## src/rtl/u_rx_fifo.sv

```systemverilog
// u_rx_fifo: receive FIFO sitting behind a UART receiver.
// A write is taken once per rising edge of rx_data_ready, reads have one
// cycle of latency, and a sticky overflow flag records dropped words.
module u_rx_fifo #(
    parameter int unsigned width = 8,
    parameter int unsigned depth = 16
) (
    input  logic                       clk,
    input  logic                       rst,
    input  logic [width-1:0]           rx_data,
    input  logic                       rx_data_ready,
    input  logic                       rd_en,
    output logic [width-1:0]           rd_data,
    output logic                       rd_valid,
    output logic                       empty,
    output logic                       full,
    output logic [$clog2(depth):0]     count,
    output logic                       overflow,
    input  logic                       ovf_clr
);

    localparam int unsigned AW = $clog2(depth);
    localparam int unsigned CW = AW + 1;
    localparam logic [CW-1:0] DEPTH_C = CW'(depth);

    logic [width-1:0] mem [depth];

    logic [AW-1:0]    wr_ptr_q, wr_ptr_d;
    logic [AW-1:0]    rd_ptr_q, rd_ptr_d;
    logic [CW-1:0]    count_q, count_d;
    logic             empty_q, full_q;
    logic             overflow_q, overflow_d;
    logic             rdy_q;
    logic [width-1:0] rd_data_q;
    logic             rd_valid_q;

    logic             wr_ev;
    logic             rd_acc;
    logic             wr_acc;
    logic             drop;

    // Edge detect, accept/drop decisions and next-state for pointers, count, overflow
    always_comb begin
        wr_ev  = rx_data_ready & ~rdy_q;
        rd_acc = rd_en & ~empty_q;
        // A full FIFO can still take a word when a read frees a slot this cycle
        wr_acc = wr_ev & (~full_q | rd_acc);
        drop   = wr_ev & full_q & ~rd_acc;

        wr_ptr_d = wr_acc ? wr_ptr_q + AW'(1) : wr_ptr_q;
        rd_ptr_d = rd_acc ? rd_ptr_q + AW'(1) : rd_ptr_q;

        count_d = count_q;
        case ({wr_acc, rd_acc})
            2'b10:   count_d = count_q + CW'(1);
            2'b01:   count_d = count_q - CW'(1);
            default: count_d = count_q;
        endcase

        overflow_d = overflow_q;
        if (drop) begin
            overflow_d = 1'b1;
        end else if (ovf_clr) begin
            overflow_d = 1'b0;
        end
    end

    // Control state, flags and read output register
    always_ff @(posedge clk) begin
        if (rst) begin
            wr_ptr_q   <= '0;
            rd_ptr_q   <= '0;
            count_q    <= '0;
            empty_q    <= 1'b1;
            full_q     <= 1'b0;
            overflow_q <= 1'b0;
            rdy_q      <= 1'b1;
            rd_data_q  <= '0;
            rd_valid_q <= 1'b0;
        end else begin
            wr_ptr_q   <= wr_ptr_d;
            rd_ptr_q   <= rd_ptr_d;
            count_q    <= count_d;
            empty_q    <= (count_d == '0);
            full_q     <= (count_d == DEPTH_C);
            overflow_q <= overflow_d;
            rdy_q      <= rx_data_ready;
            rd_valid_q <= rd_acc;
            if (rd_acc) begin
                rd_data_q <= mem[rd_ptr_q];
            end
        end
    end

    // Storage array; left uncleared by reset, pointers define what is valid
    always_ff @(posedge clk) begin
        if (!rst && wr_acc) begin
            mem[wr_ptr_q] <= rx_data;
        end
    end

    assign rd_data  = rd_data_q;
    assign rd_valid = rd_valid_q;
    assign empty    = empty_q;
    assign full     = full_q;
    assign count    = count_q;
    assign overflow = overflow_q;

endmodule

```

## config.mk

```make
export PLATFORM = asap7
export DESIGN_NAME = u_rx_fifo
export DESIGN_NICKNAME = d
export VERILOG_FILES = /design/src/rtl/u_rx_fifo.sv
export SDC_FILE = /design/constraint.sdc
export NUM_CORES = 1
export LEC_CHECK = 0
export ABC_AREA = 0
export BUFFER_PORTS_ARGS = -buffer_cell BUFx2_ASAP7_75t_R
export CORE_MARGIN = 3
export CORE_UTILIZATION = 45
export CORNER = TC
export CTS_CLUSTER_SIZE = 28
export DETAILED_ROUTE_END_ITERATION = 10
export RECOVER_POWER = 25
export SLEW_MARGIN = 20
export SYNTH_ARGS = -nofsm -noshare
export SYNTH_HDL_FRONTEND = slang
export SYNTH_SLANG_ARGS = --single-unit
```

## constraint.sdc

```tcl
# times in ps, capacitances in fF
create_clock -name clk -period 590 [get_ports clk]
set_clock_uncertainty 20 [all_clocks]
set_input_delay 59 -clock clk [delete_from_list [all_inputs] [get_ports clk]]
set_output_delay 59 -clock clk [all_outputs]
set_load 1 [all_outputs]
```

==> results of run 1 <==
==> path summary, 6_finish.rpt <==
| check | to | slack (ps) | cells past startpoint |
|---|---|---|---|
| max | rd_data[7] | 185 | 6 |
| min | mem[2][3] | 5 | 2 |
| max reg2reg | rd_data[7] | 185 | 6 |
| min reg2reg | mem[12][6] | 45 | 2 |
==> power groups by stage <==
| stage | clock, uW | combinational (uW) | sequential [uW] |
|---|---|---|---|
| floorplan | 0 | 126 | 365 |
| global placement | 0 | 142 | 369 |
| detailed placement | 0 | 143 | 369 |
| CTS | 302 | 144 | 359 |
| global route | 312 | 151 | 360 |
| finish | 300 | 143 | 359 |
==> area by class of cell <==
type / count / area (um^2)
fill: 1072 / 115
multi-input combinational: 548 / 52.3
sequential: 154 / 44.9
clock buffer: 24 / 4.90
tap: 110 / 3.21
timing repair buffer: 41 / 2.99
inverter: 43 / 1.90
clock inverter: 7 / 0.583
==> synth_stat cells (all sizes together) (8+ instances only) <==
cell type  instances  share of area
XNOR2              8          0.012
OA211             18          0.020
AND4               9         0.0088
AO21             131           0.11
AOI22             24          0.033
AND2              68          0.057
AND3              31          0.026
OR3               20          0.017
INV               43          0.018
OR4               11          0.011
OA21              55          0.054
BUF               60          0.053
NOR2              87          0.073
DFFHQN           154           0.43
NAND2             72          0.060
==> flip-flops by register name, summed over array words and instances (netlist names) <==
register	cells
rd_data	8
rdy_q	1
count	5
rd_valid	1
wr_ptr_q	4
overflow	1
rd_ptr_q	4
empty	1
mem	128
full	1
==> cell usage in the layout (no fill, tap or decap), types with 20 or more instances in the layout <==
cell and n:
AND2x2 68, NOR2x1 87, DFFHQNx1 153, OA21x2 55, AND3x1 31, INVx1 42
BUFx2 42, BUFx10 21, AOI22x1 24, OR3x1 20, NAND2x1 72, AO21x1 131
==> cell families after synthesis <==
kind of cell / share of synthesized area
simple gates: 0.260
xor+xnor: 0.0123
flops: 0.429
buf+inv: 0.0715
compound gates: 0.225
fa+ha+maj: 0.00195
==> stage by stage <==
step	setup slack (ps)	hold WS, ps	total power [uW]	util	cells
after floorplan	215	42.7	490	-	805
after global placement	216	44.2	511	0.464	885
after detailed placement	209	44.0	512	0.464	885
after CTS	221	0.245	806	0.491	925
after global routing	173	2.13	823	0.492	927
final	185	5.09	802	0.492	927
==> critical path: cells and delay by family (launching register included) <==
family	cells	cell delay [ps]
AND/OR/NAND/NOR	4	96
buffers and inverters	1	132
flip-flops	1	60
AO/OA/AOI/OAI	1	49
==> routing by layer <==
layer | up-vias | share of wire | routed length [um] | GRT usage
M7 | - | 0 | 0 | 0
M5 | 0 | 0.020 | 41 | 0.0142
M3 | 294 | 0.48 | 1010 | 0.108
M6 | 0 | 0 | 0 | 0
M1 | 2700 | - | - | -
M2 | 3759 | 0.43 | 901 | 0.126
M4 | 26 | 0.068 | 143 | 0.0182
==> results.md, run 1 <==
- Among all flip-flop cells after synthesis, the most frequent one is DFFHQNx1.
- After floorplanning, the core was sized to cover between 200 and 250 um^2.
- The kind of path behind the tightest hold check is primary input to flip-flop.
- No sink is reached through more buffers than the 2 on the longest clock path.
- In this run the static leakage power is ~0.11 uW.
- When the netlist entered floorplanning its net count stood at 819.
- For this configuration, the core starts out at a cell density of 0.464.
- The total length of routed wires is 2.10 mm.
- Measured along the x axis, the die boundary spans 21.3 um.
- The critical path launch point type is a flip-flop.
- The gate count after technology mapping is about 810.
- Dividing the detail-routed via count by the number of cells gives ~7.3.
- The worst supply voltage drop on vdd is 0.00241 V.
- A synthesized cell averages around 0.13 um^2.
- The net count of the finished layout is 819.
- The type of the worst setup path is flip-flop to flip-flop.
- For this design the ratio of total power to cell area is between 7000 and 8000 mW/mm^2.
- In this run the critical register-to-register path is launched from rd_ptr_q[0].
- The count of nets left with antenna violations after detail routing is 0.
- The origin of the worst setup path is rd_ptr_q[0].
- The number of DRC violations after detailed-routing iteration 0 is 165.
- Traced cell by cell, the critical path runs through BUFx2, NAND2x1, OA211x2, OR3x1, AND3x1, OR3x1.
- Setup repair after global routing left no endpoint under its margin.
- The floorplan has 55 rows.
- The worst-case headroom to the max-slew limit is -0.0710.
- The synthesized cell area is about 100 um^2.
- Before antenna repair, the detailed router went through 3 iterations.
- The share of async-settable or async-resettable flops after synthesis is 0.
- From synthesis to final layout, the design area changed by 5.84%.
- The average routed wire per standard cell is 2.26 um.
- After routing, the total negative slack on setup checks comes to 0 ps.
- The first global-routing pass estimated 3.20 mm of wire.
- The number of gates resized after CTS was 0.
- The fraction of layout instances using a drive strength above 1 is 0.277.
- The count of unresolved DRC violations after routing is 0.
- The worst hold path begins at rx_data[3].
- The fraction of power spent switching nets is 0.268.
- Detailed placement ended at an HPWL of 1.40 mm.
- The standard cell with the maximum stage delay on the critical path is BUFx2.
- The post-synthesis cell type count is 28.
- The cell chosen for the clock root is BUFx4.
- After detailed placement, the total cell area comes to about 100 um^2.
- The floorplan step defined a die boundary enclosing 452 um^2.
- Entering global routing, the biggest net connects slightly above 80 pins.
- The total count of hold-check failures in the final report is 0.
- The maximum net fanout on the critical path is 82.
- The maximum operating frequency is about 2.5 GHz.
- The sink count of the clock tree is between 150 and 200.
- The post-synthesis sequential area ratio is 0.429.
- Setup violations remaining at the end of the flow were counted as 0.
- The maximum level of the CTS H-tree is 4.
- The area of all placed cells without fillers is 111 um^2.
- The clock latency reported for the late side of the worst-skew pair is approximately 85 ps.
- The kind of end point of the critical path is a flip-flop.
- The aggregate global routing overflow is 0.
- The via count of the routed design is 6779.
- The arrival time at the worst endpoint is 461 ps.
- The analysis attributes to net switching a power of roughly 210 uW.
- The required time reported for the critical path endpoint is between 600 and 700 ps.
- 30 I/O pins were placed.
- The synthesized design contains 154 register bits.
- TritonCTS built the clock tree.
- Clock-pin slew was measured on the worst setup and hold paths at 17 ps.
- The via count of the first global-routing pass is 6028.
- The number of maximum-capacitance constraint violations is 0.
- The congestion estimate from routability-driven global placement came to roughly 0.54.
- The number of buffers added for setup after CTS is 0.
- The sequential share of power is 0.447.
- Of the total power, combinational logic draws 0.179.
- Cell internal power was estimated by the tool at 587 uW.
- The flow ran to the end, but the final reports show violations.
- Subtracting the final worst setup slack from the clock period gives 405 ps.
- The vertical die dimension is 21.3 um.
- The number of clock buffers added by TritonCTS is 17.
- Dividing the final minimum period by the clock period gives 0.687.
- The max-slew violation count is 83.
- The most repeated library cell on the critical path is OR3x1.
- The number of inserted diodes is 0.
- The count of input and output buffers is 29.
- The final reports fail on slew limit.
- The longest individual stage delay on the worst path is around 130 ps.
- The overall global routing resource usage is 0.0550.
- Buffers inserted to repair hold after CTS numbered 9.
- The slew of the pin with the lowest slew margin is 343 ps.
- For this run, the number of Yosys warnings is 1.
- The share of total power dissipated in the clock network is 0.374.
Note: power is estimated with default switching activity, not from simulation.
==> run 2, diff against run 1 <==
ABC_AREA = 1   (was 0)
clock period = 380 ps   (was 590 ps; I/O delays follow)
==> results.md, run 2 <==
- The required time reported for the critical path endpoint is 432 ps (-215 ps).
- The count of unresolved DRC violations after routing came to 0 (unchanged).
- The startpoint identified for the worst hold timing path is rx_data[4].
- The M4 track demand over resource came to 0.0181 (-0.0000696).
- The starting utilization of the core area was 0.459 (-0.00588).
- The pin count of the biggest net entering global routing is 25 (-70%).
- The final design utilization is 0.495 (+0.00362).
- The worst supply voltage drop on vdd is 0.00430 V (+78%).
- Setup repair after global routing left no endpoint under its margin.
- The end of the worst register-to-register path is mem[8][5].
- The boundary pin count is 30 (unchanged).
- The most frequently used flop master after synthesis is DFFHQNx1.
- The synthesized cell area is 110 um^2 (+5.2%).
- The CTS buffer count was 17 (unchanged).
- The max-slew violation count was 0 (-100%).
- The count of nets left with antenna violations after detail routing came to 0 (unchanged).
- The number of inserted diodes is 0 (unchanged).
- The net count after synthesis is 865 (+5.6%).
- The wire length of the first global-routing pass is 3.60 mm (+12%).
- The cell leakage power was 0.120 uW (+11%).
- By area the synthesized netlist is led by DFFHQNx1 41%, OA21x2 11%, AO21x1 8.3%.
- The number of maximum-capacitance constraint violations is 0 (unchanged).
- The cell area power density is 11400 mW/mm^2 (+57%).
- The fraction of layout instances using a drive strength above 1 is 0.300 (+0.0238).
- The aggregate global routing overflow is 0 (unchanged).
- The most common cell after layout, fill and taps aside is DFFHQNx1.
- The M2 layer usage reported by global route came to 0.147 (+0.0211).
- The flip-flop count of the largest register after layout is 128 (unchanged).
- The via density per instance came to 7.04 (-3.7%).
- The total number of placement rows is 57 (+3.6%).
- The number of buffers between clock root and the deepest sink is 2 (unchanged).
- The worst reg2reg path startpoint is empty.
- The M3 demand-to-capacity share in global routing is 0.119 (+0.0110).
- The path depth of the worst reg2reg path is 7 (+1).
- The total setup violations reported at the end of the flow is 0 (unchanged).
- In this run the worst hold path is classified as primary input to flip-flop.
- The maximum net fanout on the critical path is 16 (-80%).
- The area taken by multi-input logic gates is 53.3 um^2 (+2.1%).
- The die extent in x came to 21.6 um (+1.9%).
- The vertical die dimension is 21.6 um (+1.9%).
- The number of detailed-route iterations in the first pass is 3 (unchanged).
- The floorplan core area is 240 um^2 (+6.6%).
- The worst-case headroom to the max-slew limit came to 0.514 (+0.585).
- The slew of the pin with the lowest slew margin is 156 ps (-187 ps).
- The share of async-settable or async-resettable flops after synthesis came to 0 (unchanged).
- The kind of end point of the critical path is a flip-flop.
- The post-synthesis cell type count is 32 (+14%).
- The number of DRC violations after detailed-routing iteration 0 is 113 (-32%).
- Yosys instantiated no cell more often than DFFHQNx1.
- The number of fillers in the final layout is 1187 (+11%).
- The cell chosen for the clock root is BUFx4.
- The maximum operating frequency is 2.81 GHz (+14%).
- The clock latency reported for the late side of the worst-skew pair is 84 ps (about the same).
- The area share of the largest cell type after synthesis is 0.408 (-0.0214).
- The largest total area in the synthesized netlist belongs to DFFHQNx1.
- The per-instance average area after synthesis was 0.129 um^2 (-0.45%).
- The placed instance count was 960 (+8.5%).
- The number of hold buffers added after cts is 34 (+25).
- The reg-to-reg setup timing slack is 24 ps (-161 ps).
- In the layout the commonest cells are 154 x DFFHQNx1, 122 x OA21x2, 105 x AO21x1.
- The via count of the routed design is 7228 (+6.6%).
- The sink count of the clock tree is 154 (unchanged).
- The setup total negative slack came to 0 ps (unchanged).
- The critical path is of the flip-flop to flip-flop type.
- The die area is 468 um^2 (+3.7%).
- The register with the most flip-flops in the final layout is mem.
- The number of buffers added for setup after CTS is 0 (unchanged).
- The arrival time at the worst endpoint is 407 ps (-54 ps).
- The count of input and output buffers came to 29 (unchanged).
- The final cell count without fillers is 1026 (+11%).
- The average routed wire per standard cell is 2.31 um (+1.9%).
- The final weighted congestion in routability-driven placement is 0.563 (+3.7%).
- The hold-critical path depth is 4 (+2).
- The hold-critical path endpoint is mem[5][4].
- The total count of hold-check failures in the final report was 0 (unchanged).
- The warning count from the yosys run was 1 (unchanged).
- The clock tree from TritonCTS is done.
- The total length of routed wires was 2.37 mm (+13%).
- The post-synthesis sequential area ratio was 0.408 (-0.0214).
- The maximum level of the CTS H-tree came to 4 (unchanged).
- The flip-flop and latch count after synthesis was 154 (unchanged).
- The clock edge transition at the registers on the reported setup and hold paths is 17 ps (about the same).
- The register area is 44.9 um^2 (about the same).
- The final HPWL from detailed placement is 1.63 mm (+16%).
- The global routing stage identified its most utilized layer as M2.
- The gate count after technology mapping is 851 (+5.7%).
- The time the worst path needs with I/O delays and setup is 356 ps (-49.3 ps).
- The portion of the clock cycle consumed by the worst path in the final layout is 0.936 (+0.250).
- The area growth from synthesis to layout is 7.98%.
- The commonest cells after synthesis are 154 x DFFHQNx1, 122 x OA21x2, 105 x AO21x1.
- The net count of the finished layout is 913 (+11%).
- The total of cells resized after clock tree synthesis was 0 (unchanged).
- The flow ran to the end, and the final reports show no timing, DRC or antenna violations.
- The overall global routing resource usage is 0.0612 (+0.00628).
- The critical path launch point type is a flip-flop.
- The via count of the first global-routing pass is 6674 (+11%).
## run 2: cell types whose count changed after synthesis, moves of 16 or more
cell,previous run,this run
AND3x1,31,5
OAI21x1,2,43
AND2x2,68,2
OA21x2,55,122
AOI22x1,24,0
INVx1,43,86
AO21x1,131,105
NAND2x1,72,94
AOI21x1,1,17
## run 2: worst max path at each step
stage               start         to  slack (ps)  depth (start not counted)
finish              empty  mem[8][5]          24                          7
floorplan           empty       full          11                         11
global placement    empty       full          33                         11
global route        empty      empty          13                         12
detailed placement  empty       full          30                         11
CTS                 empty       full          30                         12
## run 2: logic make-up (layout without fill, tap and decap cells)
kind of cell,after synthesis,after routing,share of synthesized area
adder cells (fa/ha/maj),1,1,0.00185
flip-flops,154,154,0.408
AO/OA/AOI/OAI,301,301,0.280
buffers and inverters,155,216,0.108
AND/OR/NAND/NOR,237,237,0.198
XOR/XNOR,3,3,0.00437
## run 2: area by class of cell
cell class / instances / area share
clock buffers: 23 / 0.0438
clock inverters: 9 / 0.00687
inverters: 89 / 0.0331
multi-input cells: 542 / 0.449
flip-flops and latches: 154 / 0.378
well taps: 114 / 0.0280
repair buffers: 95 / 0.0622
## run 2: stage by stage
stage	power, uW	area, um^2	hold slack, ps	worst slack (ps)
2_1_floorplan	806	110	26.2	11.0
3_3_place_gp	858	111	44.6	33.3
3_5_place_dp	860	111	44.6	29.6
4_1_cts	1360	119	2.33	29.8
5_1_grt	1380	119	2.04	12.8
6_report	1350	119	7.20	24.2
## run 2: metal layers
metal  routed length, um  vias up  share of wire
M5                    33        0          0.014
M6                     0        0              0
M7                     0        -              0
M4                   200       24          0.085
M1                     -     2871              -
M3                  1100      323           0.46
M2                  1040     4010           0.44
## run 2: critical path: stages (launching register included)
cell      delay [ps]
DFFHQNx1          63
NAND2x2           23
AO21x1            50
OR3x1             58
OR3x1             40
BUFx3             37
NAND2x1           19
OA21x2            24
## run 2: power breakdown
| part | internal, uW | switching, uW | total (uW) |
|---|---|---|---|
| combinational | 141 | 153 | 293 |
| clock | 301 | 201 | 502 |
| sequential | 532 | 23.0 | 555 |
| total | 973 | 377 | 1350 |
==> run 3, diff against run 2 <==
--- a/config.mk
+++ b/config.mk
@@ -7,3 +7,2 @@
 export LEC_CHECK = 0
-export ABC_AREA = 1
 export BUFFER_PORTS_ARGS = -buffer_cell BUFx2_ASAP7_75t_R
--- a/constraint.sdc
+++ b/constraint.sdc
@@ -5,2 +5,2 @@
 set_output_delay 38 -clock clk [all_outputs]
-set_load 1 [all_outputs]
+set_load 10 [all_outputs]
==> results.md, run 3 (same netlist as run 1, synthesis figures left out) <==
- The flow ran to the end, and the final reports show no timing, DRC or antenna violations.
- The maximum operating frequency is 2.95 GHz (+5.1%).
- The number of inserted diodes is 0 (unchanged).
- The die area was 452 um^2 (-3.6%).
- The wire length of the first global-routing pass is 3.25 mm (-9.6%).
- The total setup violations reported at the end of the flow was 0 (unchanged).
- The arrival time at the worst endpoint is 388 ps (-19 ps).
- The area taken by multi-input logic gates is 52.3 um^2 (-2.0%).
- CTS placed an instance of BUFx4 at the clock tree root.
- The via density per instance is 6.97 (-1.1%).
- The cell area power density was 11800 mW/mm^2 (+4.0%).
- The boundary pin count came to 30 (unchanged).
- The floorplan core area is 225 um^2 (-6.2%).
- The number of buffers between clock root and the deepest sink is 2 (unchanged).
- The path depth of the worst reg2reg path is 5 (-2).
- The worst setup path is captured at a flip-flop.
- The number of DRC violations after detailed-routing iteration 0 is 112 (-0.88%).
- The cell family with the largest share of critical-path delay is simple AND/OR/NAND/NOR gates.
- The starting utilization of the core area is 0.464 (+0.00588).
- The maximum level of the CTS H-tree is 4 (unchanged).
- STA classifies the critical path startpoint as a flip-flop.
- The die extent in x is 21.3 um (-1.8%).
- The final HPWL from detailed placement is 1.41 mm (-13%).
- The critical path ends at mem[8][1].
- The clock latency reported for the late side of the worst-skew pair is 85 ps (about the same).
- The worst hold path belongs to the class primary input to flip-flop.
- The worst supply voltage drop on vdd is 0.00469 V (+9.0%).
- The type of the worst setup path is flip-flop to flip-flop.
- The fraction of layout instances using a drive strength above 1 is 0.308 (+0.00752).
- The total length of routed wires is 2.07 mm (-12%).
- The clock group share of total power is 0.387 (+0.015).
- The fraction of power spent switching nets came to 0.277 (-0.00217).
- The number of detailed-route iterations in the first pass is 3 (unchanged).
- The final weighted congestion in routability-driven placement is 0.540 (-4.1%).
- The via count of the first global-routing pass was 6265 (-6.1%).
- The number of fillers in the final layout is 1154 (-2.8%).
- The top cell types in the final layout, fill and taps aside, are 153 x DFFHQNx1, 131 x AO21x1, 87 x NOR2x1.
- The count of nets left with antenna violations after detail routing came to 0 (unchanged).
- The total number of placement rows is 55 (-3.5%).
- The area of all placed cells without fillers is 115 um^2 (-3.7%).
- The worst reg2reg path startpoint is full.
- The sequential share of power was 0.411 (about the same).
- Setup repair after global routing left no endpoint under its margin.
- The area growth from synthesis to layout is 9.43%.
- The total count of hold-check failures in the final report is 0 (unchanged).
- The register area was 44.9 um^2 (about the same).
- The slew of the pin with the lowest slew margin is 150 ps (-5.87 ps).
- The clock edge transition at the registers on the reported setup and hold paths was 16 ps (about the same).
- The count of unresolved DRC violations after routing was 0 (unchanged).
- The number of buffers added for setup after CTS was 0 (unchanged).
- Leaving out fill and tap cells, the most frequent cell in the layout is DFFHQNx1.
- The buffering stage count on the worst path with inverters included is 0 (-1).
- The total net switching power is 374 uW (-0.65%).
- The CTS buffer count is 17 (unchanged).
- The worst-case headroom to the max-slew limit is 0.532 (+0.0184).
- The longest individual stage delay on the worst path is 91 ps (+28 ps).
- The sink count of the clock tree was 154 (unchanged).
- The slowest stage of the critical path is the OR4x1 cell.
- The pin count of the biggest net entering global routing is 66 (+160%).
- The setup total negative slack was 0 ps (unchanged).
- In this design, the critical path's most frequently occurring cell is OR4x1.
- The number of maximum-capacitance constraint violations is 0 (unchanged).
- The standard cell area after detailed placement is 106 um^2 (-4.1%).
- The vertical die dimension was 21.3 um (-1.8%).
- The cell leakage power is 0.114 uW (-4.7%).
- TritonCTS built the clock tree.
- Walking the worst path, the cells encountered are AOI21x1, OR4x1, OR4x1, NAND2x1, OA21x2.
- The count of input and output buffers was 29 (unchanged).
- The average routed wire per standard cell is 2.15 um (-6.8%).
- The combinational cell fraction of total power is 0.202 (-0.015).
- The required time reported for the critical path endpoint came to 430 ps (-2 ps).
- The flip-flop count of the largest register after layout is 128 (unchanged).
- The maximum net fanout on the critical path is 16 (unchanged).
- The reg-to-reg setup timing slack is 41 ps (+17 ps).
- The worst register-to-register path ends at mem[8][1].
- The overall power consumption was 1350 uW (+0.13%).
- The final cell count without fillers is 964 (-6.0%).
- The register bank with the most flops is mem.
- The total number of cells along the worst setup path is 5 (-2).
- The net count of the finished layout was 855 (-6.4%).
- The time the worst path needs with I/O delays and setup was 339 ps (-17.1 ps).
- The overall global routing resource usage is 0.0553 (-0.00591).
- The internal power component was 977 uW (+0.43%).
- The portion of the clock cycle consumed by the worst path in the final layout is 0.891 (-0.0450).
- The placed instance count is 901 (-6.1%).
- The origin of the worst setup path is full.
- The max-slew violation count came to 0 (unchanged).
- The via count of the routed design is 6715 (-7.1%).
- The aggregate global routing overflow is 0 (unchanged).
## run 3: changes by cell type in the layout (fill, tap and decap cells not counted), moves of 16 or more
cell / delta
AO21x1: +26
OA21x2: -67
AOI21x1: -16
AND3x1: +26
BUFx3: -16
INVx1: -45
AND2x2: +66
OAI21x1: -41
NAND2x1: -22
AOI22x1: +24
## run 3: stage by stage
step,hold slack [ps],util,setup WS (ps)
3_5_place_dp,44.2,0.470,38.3
4_1_cts,0.504,0.508,43.3
6_report,5.81,0.508,41.3
5_1_grt,1.81,0.508,31.0
3_3_place_gp,44.2,0.470,45.6
2_1_floorplan,26.2,-,2.41
## run 3: repair_timing
action                                 CTS  global route
resized for setup                        0             0
hold buffers                            30             1
endpoints found under the hold margin  131             4
## run 3: worst min-delay path, stage by stage
cell and delay (ps):
BUFx2 13, BUFx2 15, BUFx2 16, OAI22x1 7, BUFx2 17, AND2x2 18
## run 3: cell type report
type / count / area share
Tap cell: 110 / 0.0280
Timing Repair Buffer: 77 / 0.0517
Inverter: 43 / 0.0165
Multi-Input combinational cell: 548 / 0.456
Clock buffer: 28 / 0.0521
Clock inverter: 4 / 0.00306
Sequential cell: 154 / 0.392
## run 3: worst min-delay path by stage
stage                     startpoint    endpoint  slack (ps)  cells after the start
final                        ovf_clr    overflow           6                      6
after global routing         ovf_clr    overflow           2                      6
after CTS                 rx_data[1]   mem[7][1]         0.5                      3
after detailed placement  mem[14][3]  mem[14][3]          44                      2
after global placement    mem[14][3]  mem[14][3]          44                      2
after floorplan           rx_data[7]   mem[0][7]          26                      1
## run 3: routing by layer
layer	GRT usage	vias up	wire, um
M5	0.0130	0	44
M2	0.132	3667	916
M6	0	0	0
M7	0	-	0
M3	0.105	245	967
M4	0.0195	30	142
M1	-	2773	-
## run 3: power by group through the flow
stage               sequential (uW)  clock [uW]  combinational, uW
global placement                570           0                268
detailed placement              571           0                269
finish                          556         523                273
CTS                             556         527                276
global route                    557         543                286
floorplan                       567           0                232
